<file path="src/rtl/if_id_stage_pkg.sv">
// Shared types and constants for the fetch-to-decode pipeline register.
// Holds exception codes, the eret word, reset PC and the D-entry state encoding.
package if_id_stage_pkg;

    typedef logic [31:0] word_t;
    typedef logic [4:0]  exc_t;

    localparam exc_t  EXC_NONE  = 5'd0;
    localparam exc_t  EXC_ADEL  = 5'd4;
    localparam word_t ERET_WORD = 32'h42000018;
    localparam word_t RESET_PC  = 32'h00003000;
    localparam word_t LINK_OFS  = 32'd8;

    typedef enum logic [1:0] {
        ST_BUBBLE = 2'd0,
        ST_RUN    = 2'd1,
        ST_HOLD   = 2'd2
    } state_e;

    // Payload of the D-stage entry (validity is tracked by the FSM).
    typedef struct packed {
        word_t instr;
        word_t pc;
        exc_t  exccode;
        logic  bd;
    } de_entry_t;

    // Empty slot; the PC still follows fetch so later stages see a
    // sensible address for the bubble.
    function automatic de_entry_t bubble_entry(input word_t pc);
        de_entry_t e;
        e.instr   = '0;
        e.pc      = pc;
        e.exccode = EXC_NONE;
        e.bd      = 1'b0;
        return e;
    endfunction

    // A faulting fetch carries no instruction word, only the fault code.
    function automatic de_entry_t load_entry(
        input word_t instr,
        input word_t pc,
        input logic  adel,
        input logic  bd
    );
        de_entry_t e;
        e.instr   = adel ? '0 : instr;
        e.pc      = pc;
        e.exccode = adel ? EXC_ADEL : EXC_NONE;
        e.bd      = bd;
        return e;
    endfunction

endpackage

</file>
<file path="src/rtl/if_id_stage_if.sv">
// Bundle between the fetch side and the if_id_stage register.
// master: fetch/control driver; slave: the pipeline register itself.
interface if_id_stage_if;
    import if_id_stage_pkg::*;

    logic  stall;
    logic  flush;
    word_t instr_f;
    word_t pc_f;
    logic  adel_f;
    logic  bd_f;

    word_t instr_d;
    word_t pc_d;
    word_t pc8_d;
    exc_t  exccode_d;
    logic  bd_d;
    logic  valid_d;
    word_t fetch_cnt;

    modport master (
        output stall, flush, instr_f, pc_f, adel_f, bd_f,
        input  instr_d, pc_d, pc8_d, exccode_d, bd_d,
        input  valid_d, fetch_cnt
    );

    modport slave (
        input  stall, flush, instr_f, pc_f, adel_f, bd_f,
        output instr_d, pc_d, pc8_d, exccode_d, bd_d,
        output valid_d, fetch_cnt
    );
endinterface

</file>
<file path="src/rtl/if_id_stage.sv">
// IF/ID pipeline register with BUBBLE/RUN/HOLD control, eret-kill and fetch count.
// Ports: clk, reset (sync, active-high), bus (if_id_stage_if.slave: F inputs, D outputs).
module if_id_stage
    import if_id_stage_pkg::*;
#(
    parameter word_t P_CNT_RESET = 32'd0
) (
    input  logic           clk,
    input  logic           reset,
    if_id_stage_if.slave   bus
);

    state_e    r_state;
    de_entry_t r_entry;
    logic      r_valid;
    word_t     r_cnt;

    state_e    w_nxt_state;
    de_entry_t w_nxt_entry;
    word_t     w_nxt_cnt;

    logic      w_is_eret;
    logic      w_do_flush;
    logic      w_do_hold;
    logic      w_do_kill;
    logic      w_do_load;

    // eret has no delay slot, so the word behind it must never issue.
    assign w_is_eret  = r_valid && (r_entry.instr == ERET_WORD);

    // Mutually exclusive action selects, in priority order.
    assign w_do_flush = bus.flush;
    assign w_do_hold  = !bus.flush && bus.stall;
    assign w_do_kill  = !bus.flush && !bus.stall && w_is_eret;
    assign w_do_load  = !bus.flush && !bus.stall && !w_is_eret;

    always_comb begin
        w_nxt_state = r_state;
        w_nxt_entry = r_entry;
        w_nxt_cnt   = r_cnt;
        unique case (1'b1)
            w_do_flush: begin
                w_nxt_state = ST_BUBBLE;
                w_nxt_entry = bubble_entry(bus.pc_f);
            end
            w_do_hold: begin
                w_nxt_state = r_valid ? ST_HOLD : ST_BUBBLE;
            end
            w_do_kill: begin
                w_nxt_state = ST_BUBBLE;
                w_nxt_entry = bubble_entry(bus.pc_f);
            end
            w_do_load: begin
                w_nxt_state = ST_RUN;
                w_nxt_entry = load_entry(bus.instr_f, bus.pc_f,
                                         bus.adel_f, bus.bd_f);
                w_nxt_cnt   = r_cnt + 32'd1;
            end
            default: begin
                w_nxt_state = r_state;
            end
        endcase
    end

    always_ff @(posedge clk) begin
        if (reset) begin
            r_state <= ST_BUBBLE;
            r_entry <= bubble_entry(RESET_PC);
            r_valid <= 1'b0;
            r_cnt   <= P_CNT_RESET;
        end else begin
            r_state <= w_nxt_state;
            r_entry <= w_nxt_entry;
            r_valid <= (w_nxt_state != ST_BUBBLE);
            r_cnt   <= w_nxt_cnt;
        end
    end

    assign bus.instr_d   = r_entry.instr;
    assign bus.pc_d      = r_entry.pc;
    assign bus.pc8_d     = r_entry.pc + LINK_OFS;
    assign bus.exccode_d = r_entry.exccode;
    assign bus.bd_d      = r_entry.bd;
    assign bus.valid_d   = r_valid;
    assign bus.fetch_cnt = r_cnt;

endmodule

</file>
<file path="src/flat_wrapper.sv">
// flat-port wrapper written by rule: the top's interface ports become plain ports
module if_id_stage_flat import if_id_stage_pkg::*;
#(
    parameter word_t P_CNT_RESET = 32'd0
)
  (clk, reset, bus_stall, bus_flush, bus_instr_f, bus_pc_f, bus_adel_f, bus_bd_f, bus_instr_d, bus_pc_d, bus_pc8_d, bus_exccode_d, bus_bd_d, bus_valid_d, bus_fetch_cnt);
  if_id_stage_if bus_i ();
  input  logic clk;
  input  logic reset;
  input wire logic [$bits(bus_i.stall)-1:0] bus_stall;
  input wire logic [$bits(bus_i.flush)-1:0] bus_flush;
  input wire logic [$bits(bus_i.instr_f)-1:0] bus_instr_f;
  input wire logic [$bits(bus_i.pc_f)-1:0] bus_pc_f;
  input wire logic [$bits(bus_i.adel_f)-1:0] bus_adel_f;
  input wire logic [$bits(bus_i.bd_f)-1:0] bus_bd_f;
  output wire logic [$bits(bus_i.instr_d)-1:0] bus_instr_d;
  output wire logic [$bits(bus_i.pc_d)-1:0] bus_pc_d;
  output wire logic [$bits(bus_i.pc8_d)-1:0] bus_pc8_d;
  output wire logic [$bits(bus_i.exccode_d)-1:0] bus_exccode_d;
  output wire logic [$bits(bus_i.bd_d)-1:0] bus_bd_d;
  output wire logic [$bits(bus_i.valid_d)-1:0] bus_valid_d;
  output wire logic [$bits(bus_i.fetch_cnt)-1:0] bus_fetch_cnt;
  assign bus_i.stall = bus_stall;
  assign bus_i.flush = bus_flush;
  assign bus_i.instr_f = bus_instr_f;
  assign bus_i.pc_f = bus_pc_f;
  assign bus_i.adel_f = bus_adel_f;
  assign bus_i.bd_f = bus_bd_f;
  assign bus_instr_d = bus_i.instr_d;
  assign bus_pc_d = bus_i.pc_d;
  assign bus_pc8_d = bus_i.pc8_d;
  assign bus_exccode_d = bus_i.exccode_d;
  assign bus_bd_d = bus_i.bd_d;
  assign bus_valid_d = bus_i.valid_d;
  assign bus_fetch_cnt = bus_i.fetch_cnt;
  if_id_stage #(.P_CNT_RESET(P_CNT_RESET)) u_core (.clk(clk), .reset(reset), .bus(bus_i));
endmodule
</file>
<file path="config.mk">
export PLATFORM = asap7
export DESIGN_NAME = if_id_stage_flat
export DESIGN_NICKNAME = d
export VERILOG_FILES = /design/src/rtl/if_id_stage_pkg.sv /design/src/rtl/if_id_stage_if.sv /design/src/rtl/if_id_stage.sv /design/src/flat_wrapper.sv
export SDC_FILE = /design/constraint.sdc
export NUM_CORES = 1
export LEC_CHECK = 0
export BUFFER_PORTS_ARGS = -buffer_cell BUFx2_ASAP7_75t_R
export CAP_MARGIN = 25
export CELL_PAD_IN_SITES_DETAIL_PLACEMENT = 1
export CELL_PAD_IN_SITES_GLOBAL_PLACEMENT = 1
export CORE_MARGIN = 1
export CORE_UTILIZATION = 38
export CORNER = BC
export CTS_CLUSTER_SIZE = 24
export DETAILED_ROUTE_END_ITERATION = 6
export PLACE_DENSITY = 0.91
export SLEW_MARGIN = 10
export SYNTH_ARGS = -nofsm -noshare
export SYNTH_HDL_FRONTEND = slang
export SYNTH_SLANG_ARGS = --single-unit
</file>
<file path="constraint.sdc">
# times in ps, capacitances in fF
create_clock -name clk -period 410 [get_ports clk]
set_input_delay 41 -clock clk [delete_from_list [all_inputs] [get_ports clk]]
set_output_delay 41 -clock clk [all_outputs]
set_load 2 [all_outputs]
</file>
==> summary.json, run 1 <==
{
  "synthesis": {
    "synth_flop_cell": "DFFHQNx1",
    "async_flop_share_pct": 0,
    "postSynthRegisterBits": 99,
    "yosysMostFrequentCell": "INVx1",
    "synth-warning-count": 1,
    "post_synth_num_cell_types": 28,
    "syn_inst": 556,
    "cell_type_with_the_largest_total_area_after_synthesis": "DFFHQNx1",
    "ys_seq_area_share_pct": 41.9,
    "synthTopCellsByArea": "DFFHQNx1, INVx1, AND2x2",
    "synth_area_per_cell_um2": 0.124,
    "synth.top_cells.by_count": "INVx1, DFFHQNx1, AND2x2",
    "post_synth_instance_area_um2": 69.0,
    "synthDominantCellAreaShare_pct": 41.9
  },
  "power_and_ir_drop": {
    "power.leakage_nw": 54.6,
    "p_int_w": 0.000565,
    "netSwitchingPower_w": 0.000206,
    "worst_case_vdd_ir_drop_mv": 2.99,
    "total_power_w": 0.000770,
    "comb_power_share_pct": 16.1,
    "power_density_nw_per_um2": 8870,
    "p_sw_share_pct": 26.7,
    "seq_power_share_pct": 49.8,
    "p_clk_share_pct": 34.1
  },
  "setup_path": {
    "reg_to_reg_critical_path_startpoint": "u_core.bus.instr_d[19]$_SDFFE_PP0P_",
    "critPathArrivalTime_ps": 359,
    "critPathSlowestCell": "OR5x1",
    "critPathBufInv": 1,
    "top_delay_family_on_crit_path": "simple AND/OR/NAND/NOR gates",
    "worstPathMaxFanout": 6,
    "stages_on_the_worst_setup_path": 8,
    "crit_path_cell_trace": "OR5x1, OR5x1, OR4x2, OR4x2, OR3x2, OR4x2, XNOR2x1, BUFx2",
    "worst-r2r-cell-count": 7,
    "max_stage_delay_ps": 44,
    "critical-path-top-cell-by-count": "OR4x2",
    "rrSetupSlack_ps": 68,
    "worstSetupEndpointType": "primary output",
    "critical_path_class": "reg -> out",
    "setup.worst_path.start_class": "flip-flop",
    "critPathRequiredTime_ps": 369,
    "worst_r2r_endpoint": "u_core.bus.instr_d[3]$_SDFFE_PP0P_"
  },
  "place": {
    "port_buffers": 200,
    "place.detailed.hpwl_mm": 1.34,
    "place.gp.congestion": 0.573
  },
  "clock_network": {
    "tritoncts.num_buffers": 9,
    "insertion_delay_ps": 50,
    "cts-resized-gates": 0,
    "clock_tree.root_cell": "BUFx4",
    "cts_max_path_buffers": 2,
    "cts_sinks": 99,
    "clkSlewWorstSetupHoldPaths_ps": 23,
    "htreeDepth": 3,
    "tritoncts": "done"
  },
  "route": {
    "totalWireLength_mm": 1.77,
    "detail_route.wl_per_cell_um": 2.10,
    "detail_route.drc_violations": 0,
    "detail-route-antenna-nets": 0,
    "count_of_tritonroute_iterations_in_the_first_routing_pass": 3,
    "via_count": 5656,
    "drt-vias-per-instance": 6.72,
    "drtIter0Drc": 140
  },
  "floorplanning": {
    "io_pins": 205,
    "fp.dieArea_um2": 239,
    "fp.coreArea_um2": 177,
    "die_w_um": 15.5,
    "die-height_um": 15.5,
    "core.rowCount": 49,
    "initial_utilization_pct": 38.9
  },
  "global_route": {
    "groute.usage.overall_pct": 8.71,
    "number_of_global_route_vias_before_repair": 5390,
    "gr-usage-m3_pct": 15.8,
    "grt.m2_usage_pct": 20.8,
    "grt-busiest-layer": "M2",
    "grt_max_degree": 75,
    "grt_remaining_overflow": 0,
    "wire_length_of_the_first_global_routing_pass_mm": 2.72,
    "m4_usage_pct": 2.72
  },
  "final_layout": {
    "area_delta_synth_final_pct": 26.0,
    "insertedDiodeCount": 0,
    "layout.nets": 809,
    "final.fill_count": 1253,
    "finalCoreUtilization_pct": 49.0,
    "fraction_of_final_layout_cells_with_drive_strength_greater_than_1_pct": 47.4
  },
  "timing": {
    "grt_setup_unrepaired": "no",
    "slew_headroom_pct": 34.5,
    "skew_ps": 3.93,
    "final_setup_tns_ps": 0,
    "timing.final.crit_share_pct": 97.5,
    "timing.final.hold_violations": 0,
    "achievable-frequency_mhz": 2500,
    "setup_viol_count_final": 0,
    "finalMaxSlewViolations": 0,
    "max_slew.worst_pin.slew_ps": 210,
    "finalWorstPathRequiredPeriod_ps": 400
  },
  "worst_hold_path": {
    "min_from": "reset",
    "worst_hold_path_type": "in -> reg",
    "holdPathStages": 2,
    "worstHoldEndpoint": "u_core.bus.fetch_cnt[31]$_SDFFE_PP0P_"
  },
  "run_status": {
    "outcome": "finished clean"
  },
  "run": {
    "max_cap_violations": 0
  }
}
state kept, by name, summed over array words and instances, names as in the netlist:
register and flops:
u_core.bus.bd_d 1, u_core.bus.exccode_d 1, u_core.bus.fetch_cnt 32, u_core.bus.instr_d 32
u_core.bus.pc_d 32, u_core.bus.valid_d 1
cell usage in the layout (no fill, tap or decap), drive strengths merged, types with 2 or more instances in the layout:
cell,count
AO21,37
AOI21,4
OR4,12
AND3,21
NOR2,4
INV,107
DFFHQN,99
OAI22,2
OAI21,18
TIELO,4
OA211,34
AND4,7
AND5,2
NAND2,16
BUF,222
OA21,2
AO32,31
OR5,4
OR3,33
AND2,48
XNOR2,24
OR2,11
logic make-up (layout without fill, tap and decap cells):
kind of cell    Yosys count  count (layout)  share of synthesized area [%]
compound gates          128             128                           20.1
xor+xnor                 25              25                           5.88
flops                    99              99                           41.9
other cells               1               4                         0.0634
buf+inv                 145             330                           10.9
simple gates            158             158                           21.1
layout make-up:
| cell class | count | area [µm²] | area share, % |
|---|---|---|---|
| Clock buffer | 12 | 1.82 | 2.10 |
| Clock inverter | 4 | 0.627 | 0.722 |
| Inverter | 104 | 4.56 | 5.25 |
| Multi-Input combinational cell | 311 | 32.5 | 37.4 |
| Sequential cell | 99 | 28.9 | 33.2 |
| Tap cell | 98 | 2.86 | 3.29 |
| Tie cell | 4 | 0.175 | 0.201 |
| Timing Repair Buffer | 210 | 15.5 | 17.8 |
power by group through the flow:
stage	clock network, W	logic (W)	registers, W
detailed placement	0	0.000123	0.000398
CTS	0.000265	0.000125	0.000383
global placement	0	0.000122	0.000398
floorplan	0	0.0000816	0.000397
global route	0.000275	0.000130	0.000384
finish	0.000263	0.000124	0.000383
metrics by stage:
step | instances | setup slack (ps) | hold slack, ps | cell area, µm²
finish | 842 | 10.1 | 1.80 | 86.9
detailed placement | 820 | 55.1 | 39.6 | 83.9
floorplan | 559 | 73.5 | 35.7 | 69.1
global placement | 820 | 58.1 | 40.4 | 83.9
global route | 842 | 0.957 | 0.348 | 86.9
CTS | 838 | 1.29 | 0.826 | 86.5
routing by layer:
| layer | vias up | wire, µm | share of wire, % |
|---|---|---|---|
| M1 | 2220 | - | - |
| M2 | 2961 | 719 | 41 |
| M3 | 375 | 781 | 44 |
| M4 | 100 | 180 | 10 |
| M5 | 0 | 89 | 5.0 |
| M6 | 0 | 0 | 0 |
| M7 | - | 0 | 0 |
worst max path at each step:
stage	startpoint	end	slack, ps
finish	u_core.bus.pc_d[5]$_SDFFE_PP0P_	bus_pc8_d[31]	10
global route	u_core.bus.pc_d[5]$_SDFFE_PP0P_	bus_pc8_d[31]	1
CTS	u_core.bus.pc_d[6]$_SDFFE_PP0P_	bus_pc8_d[31]	1
detailed placement	u_core.bus.pc_d[3]$_SDFFE_PP0P_	bus_pc8_d[31]	55
global placement	u_core.bus.pc_d[3]$_SDFFE_PP0P_	bus_pc8_d[31]	58
floorplan	u_core.bus.pc_d[3]$_SDFFE_PP0P_	bus_pc8_d[31]	74
repair_timing:
action                                  4_1_cts  5_1_grt
pin swaps                                     0        3
endpoints found under the setup margin        1        3
setup buffers                                 2        4
hold buffers                                  0        0
Power figures use the tool's default switching activity.
==> inputs of run 2 (changes only) <==
--- a/config.mk
+++ b/config.mk
@@ -14,7 +14,8 @@
 export CORNER = BC
 export CTS_CLUSTER_SIZE = 24
 export DETAILED_ROUTE_END_ITERATION = 6
-export PLACE_DENSITY = 0.91
+export PLACE_DENSITY_LB_ADDON = 0.2
+export SKIP_LAST_GASP = 1
 export SLEW_MARGIN = 10
 export SYNTH_ARGS = -nofsm -noshare
 export SYNTH_HDL_FRONTEND = slang
==> constraint.sdc (replaced) <==
# times in ps, capacitances in fF
create_clock -name clk -period 410 [get_ports clk]
set_input_delay 20.5 -clock clk [delete_from_list [all_inputs] [get_ports clk]]
set_output_delay 20.5 -clock clk [all_outputs]
set_load 2 [all_outputs]
==> run 2 against run 1 <==
Against the previous run:
- first-iteration DRC count fell by 20%
- fmax rose by 2.5%
- sequential share of layout area fell by 0.97 points
- die area did not move
- non-clock buffer count rose by 35
- critical endpoint unchanged
- largest power group unchanged
- highest routed layer unchanged
==> summary.json, run 2 (synthesis results as in run 1) <==
{
  "global_route": {
    "number_of_global_route_vias_before_repair": 5803,
    "grt.m2_usage_pct": 20.6,
    "groute.usage.overall_pct": 9.47,
    "wire_length_of_the_first_global_routing_pass_mm": 2.95,
    "gr-usage-m3_pct": 18.5,
    "grt_max_degree": 65,
    "m4_usage_pct": 3.42,
    "grt-busiest-layer": "M2",
    "grt_remaining_overflow": 0
  },
  "final_layout": {
    "area_delta_synth_final_pct": 29.8,
    "layout_commonest_cell": "BUFx2",
    "insertedDiodeCount": 0,
    "fraction_of_final_layout_cells_with_drive_strength_greater_than_1_pct": 49.8,
    "layout.nets": 844,
    "mostFrequentLayoutCells": "BUFx2, INVx1, DFFHQNx1, AND2x2, AO21x1",
    "final.fill_count": 1277
  },
  "setup_path": {
    "rrSetupSlack_ps": 120,
    "critical_path_class": "reg -> out",
    "worst-r2r-cell-count": 7,
    "setup.worst_path.start_class": "flip-flop",
    "critPathArrivalTime_ps": 369,
    "reg_to_reg_critical_path_startpoint": "u_core.bus.fetch_cnt[1]$_SDFFE_PP0P_",
    "crit_end": "bus_pc8_d[31]",
    "critPathRequiredTime_ps": 390,
    "worstSetupEndpointType": "primary output",
    "worstPathMaxFanout": 6,
    "worst_r2r_endpoint": "u_core.bus.fetch_cnt[27]$_SDFFE_PP0P_",
    "timing.critical_path.from": "u_core.bus.pc_d[3]$_SDFFE_PP0P_"
  },
  "route": {
    "via_count": 5811,
    "totalWireLength_mm": 1.88,
    "detail_route.wl_per_cell_um": 2.14,
    "drtIter0Drc": 112,
    "count_of_tritonroute_iterations_in_the_first_routing_pass": 4,
    "detail-route-antenna-nets": 0,
    "detail_route.drc_violations": 0,
    "drt-vias-per-instance": 6.63
  },
  "floorplanning": {
    "die_w_um": 15.5,
    "fp.coreArea_um2": 177,
    "io_pins": 205,
    "initial_utilization_pct": 38.9,
    "die-height_um": 15.5,
    "core.rowCount": 49,
    "fp.dieArea_um2": 239
  },
  "clock_network": {
    "cts-hold-fix-buffers": 39,
    "insertion_delay_ps": 49,
    "clock_tree.root_cell": "BUFx4",
    "htreeDepth": 3,
    "tritoncts.num_buffers": 9,
    "cts_sinks": 99,
    "cts_setup_buffers": 0,
    "cts_max_path_buffers": 2,
    "tritoncts": "done",
    "clkSlewWorstSetupHoldPaths_ps": 21,
    "cts-resized-gates": 0
  },
  "timing": {
    "grt_setup_unrepaired": "no",
    "finalMaxSlewViolations": 0,
    "achievable-frequency_mhz": 2560,
    "finalWorstPathRequiredPeriod_ps": 390,
    "max_slew.worst_pin.slew_ps": 171,
    "post-route-worst-setup-slack_ps": 20.0,
    "final_setup_tns_ps": 0,
    "timing.final.hold_violations": 0,
    "skew_ps": 3.62,
    "setup_viol_count_final": 0,
    "slew_headroom_pct": 46.5,
    "timing.final.crit_share_pct": 95.1
  },
  "place": {
    "placement.setup.worst_slack_ps": 74.6,
    "place.gp.congestion": 0.578,
    "place.detailed.hpwl_mm": 1.39,
    "port_buffers": 200
  },
  "worst_hold_path": {
    "worst_hold_path_type": "in -> reg"
  },
  "power_and_ir_drop": {
    "power_density_nw_per_um2": 8600,
    "power.leakage_nw": 55.9,
    "worst_case_vdd_ir_drop_mv": 3.28
  },
  "run_status": {
    "outcome": "finished clean"
  },
  "run": {
    "max_cap_violations": 0
  }
}
==> run 2: worst min-delay path by stage <==
| stage | from | to | slack [ps] | depth (start not counted) |
|---|---|---|---|---|
| finish | bus_pc_f[14] | u_core.bus.pc_d[14]$_SDFFE_PP0P_ | 3 | 3 |
| detailed placement | reset | u_core.bus.fetch_cnt[31]$_SDFFE_PP0P_ | 36 | 2 |
| global placement | reset | u_core.bus.fetch_cnt[31]$_SDFFE_PP0P_ | 36 | 2 |
| floorplan | reset | u_core.bus.fetch_cnt[31]$_SDFFE_PP0P_ | 15 | 1 |
| CTS | bus_pc_f[30] | u_core.bus.pc_d[30]$_SDFFE_PP0P_ | 1 | 3 |
| global route | bus_pc_f[24] | u_core.bus.pc_d[24]$_SDFFE_PP0P_ | 0.09 | 3 |
==> run 2: final cells by class <==
class | count | area [µm²] | area share, %
Timing Repair Buffer | 245 | 18.4 | 20.6
Tie cell | 4 | 0.175 | 0.196
Tap cell | 98 | 2.86 | 3.19
Clock inverter | 2 | 0.146 | 0.163
Clock buffer | 14 | 1.97 | 2.20
Inverter | 104 | 4.56 | 5.10
Sequential cell | 99 | 28.9 | 32.3
Multi-Input combinational cell | 311 | 32.5 | 36.3
==> run 2: critical path, cell delays in order, from the launching register on <==
cell and delay, ps:
DFFHQNx1 50, OR5x1 41, OR5x1 45, OR4x2 42
OR4x2 41, OR3x2 33, OR4x2 35, XNOR2x1 15
BUFx2 16
==> run 2: power by group <==
part	leakage, nW	internal, W	switching [W]
registers	16.1	0.000374	0.0000103
logic	38.1	0.0000712	0.0000623
clock network	1.78	0.000127	0.000125
total	55.9	0.000571	0.000198
==> run 2: per-layer routing <==
layer | part of all wire, % | wire length [µm]
M2 | 40 | 749
M3 | 46 | 863
M4 | 8.9 | 168
M5 | 5.2 | 97
M6 | 0 | 0
M7 | 0 | 0
==> run 2: through the flow <==
step	hold slack (ps)	utilization (%)	cell area, µm²	total power [W]	std cells
2_1_floorplan	15.2	-	69.1	0.000479	559
3_3_place_gp	35.8	47.3	83.8	0.000521	819
3_5_place_dp	36.0	47.7	84.5	0.000524	821
4_1_cts	1.04	50.5	89.4	0.000772	876
5_1_grt	0.0868	50.5	89.5	0.000789	877
6_report	3.01	50.5	89.5	0.000770	877
==> inputs of run 3 (changes only) <==
--- a/config.mk
+++ b/config.mk
@@ -6,12 +6,12 @@
 export NUM_CORES = 1
 export LEC_CHECK = 0
 export BUFFER_PORTS_ARGS = -buffer_cell BUFx2_ASAP7_75t_R
-export CAP_MARGIN = 25
 export CELL_PAD_IN_SITES_DETAIL_PLACEMENT = 1
 export CELL_PAD_IN_SITES_GLOBAL_PLACEMENT = 1
 export CORE_MARGIN = 1
-export CORE_UTILIZATION = 38
+export CORE_UTILIZATION = 34
 export CORNER = BC
+export CTS_CLUSTER_DIAMETER = 30
 export CTS_CLUSTER_SIZE = 24
 export DETAILED_ROUTE_END_ITERATION = 6
 export PLACE_DENSITY_LB_ADDON = 0.2
==> constraint.sdc (replaced) <==
# times in ps, capacitances in fF
create_clock -name clk -period 331 [get_ports clk]
set_input_delay 16.55 -clock clk [delete_from_list [all_inputs] [get_ports clk]]
set_output_delay 16.55 -clock clk [all_outputs]
set_load 2 [all_outputs]
==> run 3 against run 2 <==
Against the previous run:
- the flow now finishes with violations (negative setup slack)
- critical path depth unchanged
- register-to-register slack got worse by 76 ps
- clock skew increased by 0.58 ps
- clock-buffer cell count decreased by 3
- non-clock buffer count increased by 74
- first-iteration DRC count increased by 28%
- sequential share of layout area decreased by 1.8 points
- total power increased by 24%
- clock power increased by 18%
- setup slack got worse by 30 ps
- hold slack improved by 0.089 ps
==> summary.json, run 3 (synthesis results as in run 1) <==
{
  "setup_path": {
    "critical_path_class": "reg -> out",
    "worstPathMaxFanout": 4,
    "worst-r2r-cell-count": 7,
    "critPathRequiredTime_ps": 314,
    "timing.critical_path.from": "u_core.bus.pc_d[7]$_SDFFE_PP0P_",
    "critPathArrivalTime_ps": 325,
    "reg_to_reg_critical_path_startpoint": "u_core.bus.fetch_cnt[1]$_SDFFE_PP0P_",
    "worstSetupEndpointType": "primary output",
    "setup.worst_path.start_class": "flip-flop"
  },
  "final_layout": {
    "layout_commonest_cell": "BUFx2",
    "insertedDiodeCount": 0,
    "final_area_um2": 94.7,
    "layout.nets": 918,
    "mostFrequentLayoutCells": "BUFx2, INVx1, DFFHQNx1, AND2x2, AO21x1",
    "area_of_combinational_cells_with_multiple_inputs_um2": 32.5,
    "final.fill_count": 1444,
    "fraction_of_final_layout_cells_with_drive_strength_greater_than_1_pct": 54.2,
    "area.sequential_um2": 28.9,
    "area_delta_synth_final_pct": 37.4
  },
  "floorplanning": {
    "die-height_um": 16.2,
    "io_pins": 205,
    "fp.dieArea_um2": 264,
    "core.rowCount": 52,
    "fp.coreArea_um2": 199,
    "die_w_um": 16.2,
    "initial_utilization_pct": 34.6
  },
  "power_and_ir_drop": {
    "power_density_nw_per_um2": 10100,
    "worst_case_vdd_ir_drop_mv": 3.04,
    "power.leakage_nw": 59.7
  },
  "clock_network": {
    "cts_max_path_buffers": 2,
    "cts_sinks": 99,
    "tritoncts": "done",
    "clock_tree.root_cell": "BUFx4",
    "tritoncts.num_buffers": 9,
    "clkSlewWorstSetupHoldPaths_ps": 23,
    "insertion_delay_ps": 51,
    "htreeDepth": 3
  },
  "global_route": {
    "grt_max_degree": 66,
    "groute.usage.overall_pct": 9.02,
    "wire_length_of_the_first_global_routing_pass_mm": 3.10,
    "number_of_global_route_vias_before_repair": 6307,
    "grt_remaining_overflow": 0
  },
  "timing": {
    "setup_viol_count_final": 3,
    "finalMaxSlewViolations": 0,
    "post-route-worst-setup-slack_ps": -10.1,
    "finalWorstPathRequiredPeriod_ps": 341,
    "max_slew.worst_pin.slew_ps": 150,
    "achievable-frequency_mhz": 2930,
    "timing.final.hold_violations": 0,
    "skew_ps": 4.21,
    "timing.final.crit_share_pct": 103,
    "hold_slack_ps": 3.10,
    "grt_setup_unrepaired": "yes",
    "slew_headroom_pct": 53.1
  },
  "worst_hold_path": {
    "min_from": "bus_instr_f[4]",
    "worst_hold_path_type": "in -> reg",
    "holdPathStages": 4
  },
  "place": {
    "port_buffers": 200,
    "place.gp.congestion": 0.552,
    "place.detailed.hpwl_mm": 1.37,
    "place_area_um2": 84.7
  },
  "route": {
    "detail-route-antenna-nets": 0,
    "drt-vias-per-instance": 6.37,
    "drtIter0Drc": 143,
    "count_of_tritonroute_iterations_in_the_first_routing_pass": 4,
    "via_count": 6096,
    "detail_route.wl_per_cell_um": 2.04,
    "detail_route.drc_violations": 0,
    "totalWireLength_mm": 1.95
  },
  "run_status": {
    "outcome": "finished, violations left",
    "violated_checks": "negative setup slack"
  },
  "run": {
    "max_cap_violations": 0
  }
}
[run 3: changes by cell type in the layout (fill, tap and decap cells not counted), sizes merged]
cell,change
BUF,+71
INV,+3
[run 3: per-layer routing]
metal | track usage [%] | share of wire (%) | wire length, µm
M7 | 0 | 0 | 0
M6 | 0 | 0 | 0
M5 | 3.24 | 4.5 | 87
M4 | 3.30 | 8.8 | 172
M3 | 18.6 | 48 | 945
M2 | 18.7 | 38 | 748
[run 3: worst max-delay path, stage by stage, from the launching register on]
cell	delay [ps]
DFFHQNx1	40
OR5x1	36
OR5x1	36
OR4x2	35
OR4x2	34
OR3x2	29
OR4x2	34
XNOR2x1	15
BUFx3	14
[run 3: worst paths after layout]
check                                                        endpoint  slack [ps]
worst min register to register  u_core.bus.fetch_cnt[27]$_SDFFE_PP0P_          41
worst max register to register  u_core.bus.fetch_cnt[27]$_SDFFE_PP0P_          44
worst min-delay path               u_core.bus.instr_d[4]$_SDFFE_PP0P_           3
worst max-delay path                                    bus_pc8_d[31]         -10
[run 3: timing repair]
| action | in CTS | in global routing |
|---|---|---|
| hold buffers | 101 | 0 |
| endpoints found under the hold margin | 68 | 0 |
| setup endpoints to repair | 8 | 6 |
| pin swaps | 8 | 5 |
| resized for setup | 4 | 2 |
| setup buffers | 7 | 0 |
[run 3: final cells by class]
type                    count  area share (%)
multi-input cells         311            34.3
clock inverters             5           0.539
repair buffers            319            24.9
tie cells                   4           0.185
clock buffers              11            1.55
inverters                 104            4.82
flip-flops and latches     99            30.5
well taps                 104            3.20
[run 3: stage by stage]
stage	std cells	power (W)	TNS, ps	util, %	setup WS [ps]
after floorplan	559	0.000593	0	-	19.0
after global placement	833	0.000647	0	42.5	26.8
after detailed placement	833	0.000648	0	42.5	24.2
after CTS	957	0.000961	-32.6	47.5	-14.1
after global routing	957	0.000983	-66.7	47.5	-20.4
final	957	0.000956	-20.4	47.5	-10.1
[run 3: power breakdown]
part / switching (W) / internal, W
clock: 0.000172 / 0.000125
combinational: 0.0000825 / 0.000102
sequential: 0.0000120 / 0.000463
